--- src/rtl/loadreg_bank_pkg.sv ---
// Shared game package: press-tracking state encoding and bank mode selectors.
package loadreg_bank_pkg;

    // Button tracking states: Store waits for a press, Load waits for release.
    typedef enum logic {
        ST_STORE = 1'b0,
        ST_LOAD  = 1'b1
    } press_state_e;

    // Bank behaviour once every entry is occupied.
    localparam int MODE_SHIFT = 0;  // oldest entry dropped on a new capture
    localparam int MODE_STOP  = 1;  // new captures ignored, overflow flagged

endpackage

--- src/rtl/loadreg_bank_press_detect.sv ---
// Two-state button tracker. Emits a one-cycle capture strobe on the first
// sampled high level of sig_load after a low level. Reset lands in Load so a
// button held through reset must be released before it can capture.
module press_detect
    import loadreg_bank_pkg::*;
(
    input  logic         clk_i,
    input  logic         rst_i,
    input  logic         clear_i,
    input  logic         load_i,
    output logic         capture_o,
    output press_state_e state_o
);

    press_state_e state_q;
    press_state_e state_d;

    // Next state: a clear re-synchronises to the current button level.
    always_comb begin
        state_d = state_q;
        if (clear_i) begin
            state_d = load_i ? ST_LOAD : ST_STORE;
        end else begin
            case (state_q)
                ST_STORE: if (load_i)  state_d = ST_LOAD;
                ST_LOAD:  if (!load_i) state_d = ST_STORE;
                default:               state_d = ST_LOAD;
            endcase
        end
    end

    // State register with synchronous reset into Load.
    always_ff @(posedge clk_i) begin
        if (rst_i) begin
            state_q <= ST_LOAD;
        end else begin
            state_q <= state_d;
        end
    end

    // Strobe must act on the same edge that sees the press, so it is decoded
    // from the registered state and the live button level; a clear masks it.
    assign capture_o = (state_q == ST_STORE) && load_i && !clear_i;
    assign state_o   = state_q;

endmodule

--- src/rtl/loadreg_bank.sv ---
// History bank of player values. Each button press captures data_in into
// entry 0, pushing older entries up. Entry 0 is always the newest value.
// rd_data gives a zero-latency indexed view; unused entries read as zero.
// dbg_state exposes the press tracker state (1 = waiting for release).
module loadreg_bank
    import loadreg_bank_pkg::*;
#(
    parameter int WIDTH = 4,
    parameter int DEPTH = 4,
    parameter int MODE  = MODE_SHIFT
) (
    input  logic                       CLK,
    input  logic                       RST,
    input  logic [WIDTH-1:0]           data_in,
    input  logic                       sig_load,
    input  logic                       sig_clear,
    input  logic [$clog2(DEPTH)-1:0]   rd_idx,
    output logic [WIDTH-1:0]           data_out,
    output logic [WIDTH-1:0]           rd_data,
    output logic [$clog2(DEPTH+1)-1:0] count,
    output logic                       full,
    output logic                       overflow,
    output logic                       load_pulse,
    output logic                       dbg_state
);

    localparam int CNT_W = $clog2(DEPTH + 1);
    localparam logic [CNT_W-1:0] CNT_MAX = CNT_W'(DEPTH);

    logic [WIDTH-1:0] bank_q [DEPTH];
    logic [WIDTH-1:0] bank_d [DEPTH];
    logic [CNT_W-1:0] count_q, count_d;
    logic             overflow_q, overflow_d;
    logic             load_pulse_q, load_pulse_d;

    logic             capture;
    logic             accept;
    press_state_e     press_state;

    press_detect u_press_detect (
        .clk_i     (CLK),
        .rst_i     (RST),
        .clear_i   (sig_clear),
        .load_i    (sig_load),
        .capture_o (capture),
        .state_o   (press_state)
    );

    // A capture commits unless stop mode has no free entry left.
    assign accept = capture && ((MODE == MODE_SHIFT) || (count_q != CNT_MAX));

    // Next bank contents, occupancy and flags; clear wins over any capture.
    always_comb begin
        bank_d       = bank_q;
        count_d      = count_q;
        overflow_d   = overflow_q;
        load_pulse_d = 1'b0;
        if (sig_clear) begin
            for (int i = 0; i < DEPTH; i++) bank_d[i] = '0;
            count_d    = '0;
            overflow_d = 1'b0;
        end else if (accept) begin
            for (int i = DEPTH - 1; i > 0; i--) bank_d[i] = bank_q[i-1];
            bank_d[0]    = data_in;
            count_d      = (count_q == CNT_MAX) ? CNT_MAX : count_q + 1'b1;
            load_pulse_d = 1'b1;
        end else if (capture) begin
            overflow_d = 1'b1;
        end
    end

    // State registers with synchronous reset overriding clear and load.
    always_ff @(posedge CLK) begin
        if (RST) begin
            for (int i = 0; i < DEPTH; i++) bank_q[i] <= '0;
            count_q      <= '0;
            overflow_q   <= 1'b0;
            load_pulse_q <= 1'b0;
        end else begin
            bank_q       <= bank_d;
            count_q      <= count_d;
            overflow_q   <= overflow_d;
            load_pulse_q <= load_pulse_d;
        end
    end

    // Indexed read: only occupied entries are visible, others (and any index
    // past DEPTH) read as zero.
    always_comb begin
        rd_data = '0;
        for (int i = 0; i < DEPTH; i++) begin
            if ((int'(rd_idx) == i) && (i < int'(count_q))) rd_data = bank_q[i];
        end
    end

    assign data_out   = bank_q[0];
    assign count      = count_q;
    assign full       = (count_q == CNT_MAX);
    assign overflow   = overflow_q;
    assign load_pulse = load_pulse_q;
    assign dbg_state  = press_state;

endmodule

--- config.mk ---
export PLATFORM = asap7
export DESIGN_NAME = loadreg_bank
export DESIGN_NICKNAME = d
export VERILOG_FILES = /design/src/rtl/loadreg_bank_pkg.sv /design/src/rtl/loadreg_bank_press_detect.sv /design/src/rtl/loadreg_bank.sv
export SDC_FILE = /design/constraint.sdc
export NUM_CORES = 1
export LEC_CHECK = 0
export ABC_AREA = 1
export BUFFER_PORTS_ARGS = -buffer_cell BUFx4_ASAP7_75t_R
export CAP_MARGIN = 20
export CORE_MARGIN = 1
export CORE_UTILIZATION = 45
export CORNER = TC
export DETAILED_ROUTE_END_ITERATION = 16
export GPL_TIMING_DRIVEN = 0
export MAX_ROUTING_LAYER = M5
export PLACE_DENSITY = 0.78
export SETUP_SLACK_MARGIN = 2.0
export SYNTH_ARGS = -nofsm -noshare
export SYNTH_HDL_FRONTEND = slang
export SYNTH_SLANG_ARGS = --single-unit
--- constraint.sdc ---
# times in ps, capacitances in fF
create_clock -name CLK -period 470 [get_ports CLK]
set_clock_uncertainty 20 [all_clocks]
set_input_delay 70.5 -clock CLK [delete_from_list [all_inputs] [get_ports CLK]]
set_output_delay 70.5 -clock CLK [all_outputs]
set_load 0.5 [all_outputs]
==> summary.md, run 1 <==
| Metric | Value |
|---|---|
| Synth Net Count | `between 100 and 150` |
| Slew of the pin with the lowest slew margin | `66.7 ps` |
| Worst setup path startpoint | `count[1]` |
| Seq/Total Area, Yosys | `between 30 and 40%` |
| Row cnt | `22` |
| Worst setup SP type | `flop` |
| Initial DRC Count | `17` |
| DRT Wirelength | `around 280 um` |
| Critical path peak fanout | `6` |
| Vias in the first global route | `approximately 1100` |
| Count leader, synth | `DFFHQNx1` |
| Syn Area/Cell | `~0.14 um^2` |
| Global-route wire length before repair | `~470 um` |
| Combinational share of power | `between 10% and 20%` |
| RR Startpoint | `u_press_detect.state_o` |
| Share of cells above drive strength 1 | `approximately a third` |
| CTS root buffer | `BUFx2` |
| Seq pwr share | `between 50 and 60%` |
| Main synth FF type | `DFFHQNx1` |
| Crit path DAT | `around 250 ps` |
| GRT Total Usage | `between 7 and 8%` |
| Internal power | `67.7 uW` |
| I/O pins | `25` |
| M4 usage | `under 10%` |
| Drt wl/cell | `approximately 1.4 um` |
| Status | `finished clean` |
| Worst setup EP type | `primary output` |
| Final HPWL DP | `roughly 230 um` |
| ANT cells | `0` |
| Syn Inst Count | `approximately 130` |
| Tcrit/Tclk final | `72.8%` |
| Placed insts | `slightly below 200` |
| Slew margin rel. | `between 70% and 80%` |
| Number of H-tree levels | `1` |
| Tmin final | `342 ps` |
| CP endpoint | `rd_data[1]` |
| Vias/cell | `5.46` |
| Grt M2 use | `between 10 and 15%` |
| GPL Wtd Cong | `around 0.53` |
| CTS Sinks | `21` |
| Pre-antenna DRT Iters | `2` |
| CTS Buf Count | `3` |
| IO buf count | `23` |
| Leading area contributor after synthesis | `DFFHQNx1` |
| Post-CTS setup buffers | `0` |
| Sw frac | `25.3%` |
| DRC viols | `0` |
| Synth Register Bits | `21` |
| Post_cts resized | `0` |
| Core Region | `between 30 and 40 um^2` |
| Setup TNS | `0 ps` |
| Die Wd | `8.29 um` |
| Clock slew at reported path FFs | `around 34 ps` |
| GR peak layer | `M3` |
| Starting density of the core | `48.3%` |
| MaxCap Viol Count | `0` |
| Hold crit path type | `in -> reg` |
| Via count | `approximately 1100` |
| Top cells by area, synth | `DFFHQNx1 34%, AOI21x1 11%, NAND3x1 11%, AO21x1 8.4%, NOR3x1 7.2%` |
| Nets@finish | `169` |
| Reg2Reg Depth | `5` |
| Layout Cells excl Fill | `between 200 and 250` |
| Pin count of the biggest net entering global routing | `12` |
| Post-synth top cells | `21 x DFFHQNx1, 17 x AO21x1, 17 x AOI21x1` |
| RSZ-0062 raised after global routing | `no` |
| Post-synth cell types | `23` |
| Die Y | `8.29 um` |
| Max Root-Sink Buffers | `2` |
| Leakage power | `0.0200 uW` |
| Cell depth of the worst hold path | `3` |
| Pwr Density | `roughly 4200 nW/um^2` |
| Max-slew violation count | `0` |
| Top cell type's share of synthesized area | `roughly 34%` |
| Synth-to-Final Area Change | `22.0%` |
| RR Endpoint | `data_out[3]` |
| Die Area | `approximately 69 um^2` |
| Critical path type | `reg -> out` |
| Antenna-violating nets left | `0` |
| Synthesized cell area | `around 18 um^2` |
| CTS tree | `built` |
| Max VDD drop | `0.00124 V` |
| Worst reg2reg setup slack | `between 200 and 300 ps` |
| Clock power share | `26.6%` |
| Final hold violations | `0` |
| Clock latency at the later pin of the worst-skew pair | `~46 ps` |
| P_sw | `around 23 uW` |
| Synth warn | `1` |
| Ys async rst share | `0%` |
| CP required | `around 380 ps` |
| M3 global-route usage | `about an eighth` |
| Congestion Overflow GR | `0` |
| Post-CTS Hold Buffers | `0` |
| FMAX | `between 2000 and 3000 MHz` |
| Final setup violation count | `0` |
stage by stage:
step | setup WS (ps) | power [uW] | hold slack (ps) | util [%] | area (um^2)
finish | 128 | 90.6 | 26.5 | 58.9 | 21.7
global route | 119 | 93.0 | 24.5 | 58.9 | 21.7
CTS | 127 | 91.2 | 25.1 | 58.9 | 21.7
detailed placement | 162 | 68.9 | 36.7 | 58.1 | 21.4
global placement | 166 | 68.8 | 36.1 | 58.1 | 21.4
floorplan | 222 | 64.8 | 34.7 | - | 17.8
metal layers:
metal | up-vias | wire (um) | share of wire (%)
M1 | 477 | - | -
M2 | 567 | 111 | 40
M6 | 0 | 0 | 0
M5 | 0 | 8 | 2.9
M4 | 11 | 20 | 7.2
M3 | 47 | 139 | 50
M7 | - | 0 | 0
how the worst min path moves through the flow:
stage	start	slack, ps	to
3_5_place_dp	bank_q[0]	37	bank_q[0]
6_report	data_in[2]	27	data_out[2]
3_3_place_gp	data_out[3]	36	data_out[3]
5_1_grt	data_in[0]	25	data_out[0]
4_1_cts	data_in[2]	25	data_out[2]
2_1_floorplan	bank_q[4]	35	bank_q[4]
kinds of logic after synthesis:
| kind of cell | count (synthesis) | share of synthesized area (%) |
|---|---|---|
| and+or+nand+nor | 41 | 30.6 |
| AOI/OAI and AO/OA | 40 | 23.3 |
| buffers and inverters | 28 | 11.4 |
| DFF | 21 | 34.4 |
| other | 1 | 0.246 |
layout by cell type (no fill, tap or decap), drive strengths merged:
cell type	count
OR2	1
TIELO	1
OA21	1
OAI21	5
AO21	17
BUF	38
NAND2	6
AND3	1
NOR3	8
DFFHQN	21
INV	17
AND2	3
NAND3	12
NOR2	10
AOI21	17
sequential cells by signal, summed over array words and instances, names as in the netlist:
name	flops
load_pulse	1
data_out	4
bank_q	12
count	3
u_press_detect.state_o	1
cell type report:
type / count / area (um^2)
plain buffers: 11 / 1.17
inverters: 17 / 0.860
tie cells: 1 / 0.0437
multi-input cells: 81 / 9.61
flip-flops and latches: 21 / 6.12
fillers: 203 / 15.2
repair buffers: 23 / 2.35
clock buffers: 4 / 0.292
well taps: 44 / 1.28
power by group through the flow:
stage,logic [uW],registers (uW),clock network (uW)
after detailed placement,12.4,56.5,0
after global routing,12.9,54.1,25.9
final,12.4,54.1,24.1
after floorplan,8.42,56.4,0
after global placement,12.3,56.5,0
after CTS,12.4,54.1,24.6
critical path, stage by stage (launching register included):
cell and delay, ps:
DFFHQNx1 81, AND2x4 41, NAND2x2 23, NAND3x1 16, NAND3x1 17, BUFx4 26
No activity file was read; power rests on OpenSTA's default activity.
==> run 2: changes to the inputs <==
--- a/config.mk
+++ b/config.mk
@@ -14,7 +14,7 @@
 export DETAILED_ROUTE_END_ITERATION = 16
 export GPL_TIMING_DRIVEN = 0
 export MAX_ROUTING_LAYER = M5
-export PLACE_DENSITY = 0.78
+export PLACE_DENSITY = 0.8
 export SETUP_SLACK_MARGIN = 2.0
 export SYNTH_ARGS = -nofsm -noshare
 export SYNTH_HDL_FRONTEND = slang
==> constraint.sdc (replaced) <==
# times in ps, capacitances in fF
create_clock -name CLK -period 290 [get_ports CLK]
set_clock_uncertainty 20 [all_clocks]
set_input_delay 43.5 -clock CLK [delete_from_list [all_inputs] [get_ports CLK]]
set_output_delay 43.5 -clock CLK [all_outputs]
set_load 0.5 [all_outputs]
==> run 2 against run 1 <==
Effect of this change: the run now ends with setup timing unresolved; sequential power rose by 62%; final area rose by 2.3%; clock-buffer cell count did not move; utilization rose by 1.4 points; critical path type unchanged.
==> summary.md, run 2 (synthesis gave the netlist of run 1 again) <==
| Metric | Value |
|---|---|
| Max VDD drop | `0.00224 V (+81%)` |
| Die Y | `8.29 um (unchanged)` |
| Setup TNS | `-7.15 ps (-7.15 ps)` |
| Crit path DAT | `230 ps (-22 ps)` |
| I/O pins | `25 (unchanged)` |
| Slew of the pin with the lowest slew margin | `61.2 ps (-5.50 ps)` |
| Final setup violation count | `4 (+4)` |
| Crit path top cell by count | `NAND3x1` |
| Pwr Density | `6680 nW/um^2 (+60%)` |
| CP required | `227 ps (-153 ps)` |
| Worst setup SP type | `flop` |
| Max-slew violation count | `0 (unchanged)` |
| FMAX | `3410 MHz` |
| Tcrit/Tclk final | `101%` |
| Setup Slack @ Placement | `32.8 ps (-129 ps)` |
| Placed insts | `198 (unchanged)` |
| Most common cell after layout, fill and taps aside | `DFFHQNx1` |
| Critical path peak fanout | `5 (-1)` |
| RSZ-0062 raised after global routing | `yes` |
| Hold crit path type | `in -> reg` |
| Synth-to-Final Area Change | `24.9%` |
| DRT Wirelength | `282 um (+1.1%)` |
| Global-route wire length before repair | `489 um (+3.4%)` |
| GRT Total Usage | `7.31% (+0.15 points)` |
| RR Startpoint | `u_press_detect.state_o` |
| Slew margin rel. | `80.9% (+1.7 points)` |
| Slowest cell delay on critical path | `70 ps (-11 ps)` |
| Core Region | `36.9 um^2 (unchanged)` |
| Final HPWL DP | `239 um (+1.7%)` |
| Die Area | `68.7 um^2 (unchanged)` |
| Max FFs per register | `12 (unchanged)` |
| Clock slew at reported path FFs | `37 ps (+2 ps)` |
| Hold Path Origin | `sig_load` |
| Clock latency at the later pin of the worst-skew pair | `48 ps (about the same)` |
| Pre-antenna DRT Iters | `2 (unchanged)` |
| Final hold violations | `0 (unchanged)` |
| Largest Register | `bank_q` |
| Crit path depth | `5 (unchanged)` |
| Layout Cells excl Fill | `209 (+3.5%)` |
| CTS Buf Count | `3 (unchanged)` |
| CP delay by family, top | `simple AND/OR/NAND/NOR gates` |
| Pin count of the biggest net entering global routing | `12 (unchanged)` |
| Sequential cell area | `6.14 um^2 (+0.24%)` |
| Vias/cell | `5.43 (-0.54%)` |
| Final WS setup | `-3.05 ps (-131 ps)` |
| Cell depth of the worst hold path | `2 (-1)` |
| Row cnt | `22 (unchanged)` |
| Critical path type | `reg -> out` |
| CTS Sinks | `21 (unchanged)` |
| Worst Path Buf+Inv | `1 (unchanged)` |
| Antenna-violating nets left | `0 (unchanged)` |
| Leakage power | `0.0207 uW (+3.3%)` |
| Starting density of the core | `48.3% (unchanged)` |
| Vias in the first global route | `1120 (+2.5%)` |
| Failing checks | `setup timing` |
| Die Wd | `8.29 um (unchanged)` |
| Worst path cell trace | `AND2x4 -> NAND2x2 -> NAND3x1 -> NAND3x1 -> BUFx4f` |
| Max Root-Sink Buffers | `2 (unchanged)` |
| GPL Wtd Cong | `0.543 (+2.1%)` |
| Congestion Overflow GR | `0 (unchanged)` |
| Share of cells above drive strength 1 | `35.2% (+3.5 points)` |
| Worst setup path startpoint | `count[2]` |
| Worst setup EP type | `primary output` |
| IO buf count | `23 (unchanged)` |
| Number of H-tree levels | `1 (unchanged)` |
| DRC viols | `0 (unchanged)` |
| FILL cells | `167 (-18%)` |
| Status | `finished with violations` |
| CTS root buffer | `BUFx2` |
| Via count | `1134 (+2.9%)` |
| ANT cells | `0 (unchanged)` |
| MaxCap Viol Count | `0 (unchanged)` |
| Nets@finish | `176 (+4.1%)` |
| Reg2Reg Depth | `5 (unchanged)` |
| CTS tree | `built` |
| Most frequent cells in the layout | `20 x DFFHQNx1, 19 x BUFx4, 17 x AO21x1, 17 x AOI21x1` |
| Tmin final | `~290 ps` |
| Master of the slowest instance on the critical path | `DFFHQNx1` |
| Multi-input gate area | `9.61 um^2 (unchanged)` |
| Initial DRC Count | `27 (+10)` |
| Drt wl/cell | `1.35 um (-2.3%)` |
==> run 2: cell types whose count changed in the layout (fill, tap and decap cells not counted), sizes merged <==
cell  before  now
BUF       38   45
==> run 2: area by class of cell <==
| class | instances | share of cell area, % |
|---|---|---|
| plain buffers | 10 | 4.33 |
| multi-input cells | 81 | 43.2 |
| inverters | 17 | 3.87 |
| tie cells | 1 | 0.197 |
| well taps | 44 | 5.77 |
| flip-flops and latches | 21 | 27.6 |
| repair buffers | 31 | 13.7 |
| clock buffers | 4 | 1.31 |
==> run 2: per-layer routing <==
layer | vias to the layer above | routed length [um] | global-route usage (%)
M5 | 0 | 9 | 2.04
M7 | - | 0 | -
M3 | 43 | 141 | 11.8
M6 | 0 | 0 | -
M4 | 12 | 24 | 1.89
M1 | 491 | - | -
M2 | 588 | 107 | 11.5
==> run 2: path summary, 6_finish.rpt <==
kind / end / slack (ps)
hold reg to reg: bank_q[2] / 35
setup reg to reg: data_out[1] / 85
hold / removal: u_press_detect.state_o / 1
setup / recovery: rd_data[3] / -3
==> run 2: power by group <==
part | switching (uW) | internal, uW
logic | 11.1 | 9.82
clock network | 25.6 | 14.1
registers | 1.17 | 86.5
==> run 2: timing repair <==
item / CTS / global route
hold endpoints to repair: 4 / 0
hold buffers: 4 / 0
pin swaps: 9 / 5
gates resized for setup: 6 / 1
setup buffers: 4 / 0
endpoints found under the setup margin: 4 / 4
==> run 2: per-stage QoR <==
stage          hold WS, ps  util (%)  cell area (um^2)  power, uW
4_1_cts               1.90      60.8              22.4        149
3_5_place_dp          36.9      58.1              21.4        112
5_1_grt              0.224      60.3              22.2        152
2_1_floorplan         30.4         -              17.8        105
3_3_place_gp          36.0      58.1              21.4        111
6_report              1.03      60.3              22.2        148
==> run 3: changes to the inputs <==
==> constraint.sdc (replaced) <==
# times in ps, capacitances in fF
create_clock -name CLK -period 290 [get_ports CLK]
set_clock_uncertainty 20 [all_clocks]
set_input_delay 43.5 -clock CLK [delete_from_list [all_inputs] [get_ports CLK]]
set_output_delay 43.5 -clock CLK [all_outputs]
set_load 5 [all_outputs]
==> run 3 against run 2 <==
Effect of this change: the run still ends with setup timing unresolved; via count fell by 0.18%; fmax decreased by 1.3%; clock power hardly changed; non-clock buffer count unchanged; setup slack worse by 4.0 ps; total power increased by 0.97%; critical path type unchanged; largest cell class unchanged.
==> summary.md, run 3 (synthesis gave the netlist of run 1 again) <==
| Metric | Value |
|---|---|
| P_sw | `39.3 uW (+3.7%)` |
| Crit path DAT | `234 ps (+4 ps)` |
| RSZ-0062 raised after global routing | `yes` |
| Reg2Reg Depth | `5 (unchanged)` |
| Nets@finish | `176 (unchanged)` |
| Initial DRC Count | `28 (+3.7%)` |
| Internal power | `111 uW (about the same)` |
| Area post-placement | `21.4 um^2 (unchanged)` |
| CTS Sinks | `21 (unchanged)` |
| Core Region | `36.9 um^2 (unchanged)` |
| I/O pins | `25 (unchanged)` |
| Worst path cell trace | `AND2x4 -> NAND2x2 -> NAND3x1 -> NAND3x1 -> BUFx6f` |
| Hold crit path type | `in -> reg` |
| Status | `finished with violations` |
| Cell depth of the worst hold path | `2 (unchanged)` |
| Final hold violations | `0 (unchanged)` |
| Max-slew violation count | `0 (unchanged)` |
| Synth-to-Final Area Change | `25.6%` |
| Sw frac | `26.2% (+0.68 points)` |
| RR Endpoint | `data_out[1]` |
| Seq pwr share | `58.5% (-0.6 points)` |
| Max FFs per register | `12 (unchanged)` |
| Master of the slowest instance on the critical path | `DFFHQNx1` |
| Antenna-violating nets left | `0 (unchanged)` |
| Vias in the first global route | `1120 (unchanged)` |
| Pwr Density | `6710 nW/um^2 (+0.45%)` |
| Setup TNS | `-23.4 ps (-16.3 ps)` |
| Most frequent cells in the layout | `20 x DFFHQNx1, 19 x BUFx4, 17 x AO21x1, 17 x AOI21x1` |
| Most common cell after layout, fill and taps aside | `DFFHQNx1` |
| Die Wd | `8.29 um (unchanged)` |
| Number of H-tree levels | `1 (unchanged)` |
| CTS root buffer | `BUFx2` |
| Die Y | `8.29 um (unchanged)` |
| Largest Register | `bank_q` |
| Die Area | `68.7 um^2 (unchanged)` |
| Pre-antenna DRT Iters | `2 (unchanged)` |
| Hold Path Sink | `u_press_detect.state_o` |
| Final HPWL DP | `239 um (unchanged)` |
| DRT Wirelength | `282 um (unchanged)` |
| Crit path top cell by count | `NAND3x1` |
| Post-route cell area | `22.4 um^2 (+0.52%)` |
| Pin count of the biggest net entering global routing | `12 (unchanged)` |
| Clock slew at reported path FFs | `37 ps (about the same)` |
| CTS Buf Count | `3 (unchanged)` |
| CP required | `227 ps (about the same)` |
| Clock latency at the later pin of the worst-skew pair | `48 ps (about the same)` |
| Via count | `1132 (-0.18%)` |
| FMAX | `3370 MHz (-1.3%)` |
| Hold Path Origin | `sig_load` |
| WHS | `1.03 ps (unchanged)` |
| Worst reg2reg setup slack | `85 ps (about the same)` |
| CTS tree | `built` |
| Final setup violation count | `4 (unchanged)` |
| Clock power share | `26.5% (-0.3 points)` |
| GPL Wtd Cong | `0.543 (unchanged)` |
| Slew of the pin with the lowest slew margin | `61.2 ps (unchanged)` |
| Slew margin rel. | `80.9% (unchanged)` |
| Vias/cell | `5.42 (-0.18%)` |
| RR Startpoint | `u_press_detect.state_o` |
| Max Root-Sink Buffers | `2 (unchanged)` |
| DRC viols | `0 (unchanged)` |
| Starting density of the core | `48.3% (unchanged)` |
| Tcrit/Tclk final | `102% (+1.4 points)` |
| Worst setup EP type | `primary output` |
| Worst setup SP type | `flop` |
| ANT cells | `0 (unchanged)` |
| Critical path type | `reg -> out` |
| GRT Total Usage | `7.29% (-0.014 points)` |
| PnR Total Power | `150 uW (+0.97%)` |
| Combinational share of power | `15.0% (+0.9 points)` |
| Slowest cell delay on critical path | `70 ps (about the same)` |
| Max VDD drop | `0.00226 V (+0.67%)` |
| MaxCap Viol Count | `0 (unchanged)` |
| Global-route wire length before repair | `488 um (-0.20%)` |
| Tmin final | `297 ps (+3.98 ps)` |
| Congestion Overflow GR | `0 (unchanged)` |
| IO buf count | `23 (unchanged)` |
| Share of cells above drive strength 1 | `35.2% (unchanged)` |
| Final Util | `60.6% (+0.32 points)` |
| Row cnt | `22 (unchanged)` |
| Failing checks | `setup timing` |
| Critical path peak fanout | `5 (unchanged)` |
| Drt wl/cell | `1.35 um (unchanged)` |
| Final WS setup | `-7.04 ps (-3.98 ps)` |
| Leakage power | `0.0212 uW (+2.6%)` |
[run 3: per-stage QoR]
step	instances	setup WS, ps
finish	209	-7.04
CTS	210	-14.6
detailed placement	198	26.7
global route	209	-17.5
floorplan	131	50.7
global placement	198	30.9
[run 3: layout make-up]
type | instances | area, um^2
Fill cell | 166 | 14.5
Buffer | 10 | 0.962
Inverter | 17 | 0.860
Sequential cell | 21 | 6.14
Tie cell | 1 | 0.0437
Multi-Input combinational cell | 81 | 9.61
Timing Repair Buffer | 31 | 3.16
Tap cell | 44 | 1.28
Clock buffer | 4 | 0.292
[run 3: worst max path at each step]
stage | start | to | slack, ps
final | count[2] | rd_data[3] | -7
after global routing | count[0] | rd_data[3] | -17
after CTS | count[2] | rd_data[1] | -15
after detailed placement | count[1] | rd_data[0] | 27
after global placement | count[2] | rd_data[0] | 31
after floorplan | count[2] | rd_data[0] | 51
[run 3: timing repair]
action	4_1_cts	5_1_grt
pin swaps	9	5
setup buffers	4	0
gates resized for setup	10	1
hold buffers	4	0
endpoints found under the hold margin	4	0
endpoints found under the setup margin	4	5
[run 3: worst max-delay path, delay by kind of cell, from the launching register on]
kind,cells,cell delay (ps)
buffers and inverters,1,23
AND/OR/NAND/NOR,4,91
flip-flops,1,70
[run 3: power groups by stage]
| stage | Sequential, uW | Combinational [uW] | Clock [uW] |
|---|---|---|---|
| 2_1_floorplan | 91.4 | 15.1 | 0 |
| 3_3_place_gp | 91.6 | 21.3 | 0 |
| 3_5_place_dp | 91.6 | 21.5 | 0 |
| 4_1_cts | 87.7 | 22.5 | 40.0 |
| 5_1_grt | 87.7 | 23.3 | 42.3 |
| 6_report | 87.7 | 22.4 | 39.7 |
[run 3: routing by layer]
layer / vias to the layer above / wire (um) / GRT usage [%]
M4: 12 / 24 / 1.95
M7: - / 0 / -
M1: 491 / - / -
M5: 0 / 9 / 2.04
M6: 0 / 0 / -
M2: 586 / 106 / 11.4
M3: 43 / 142 / 11.8
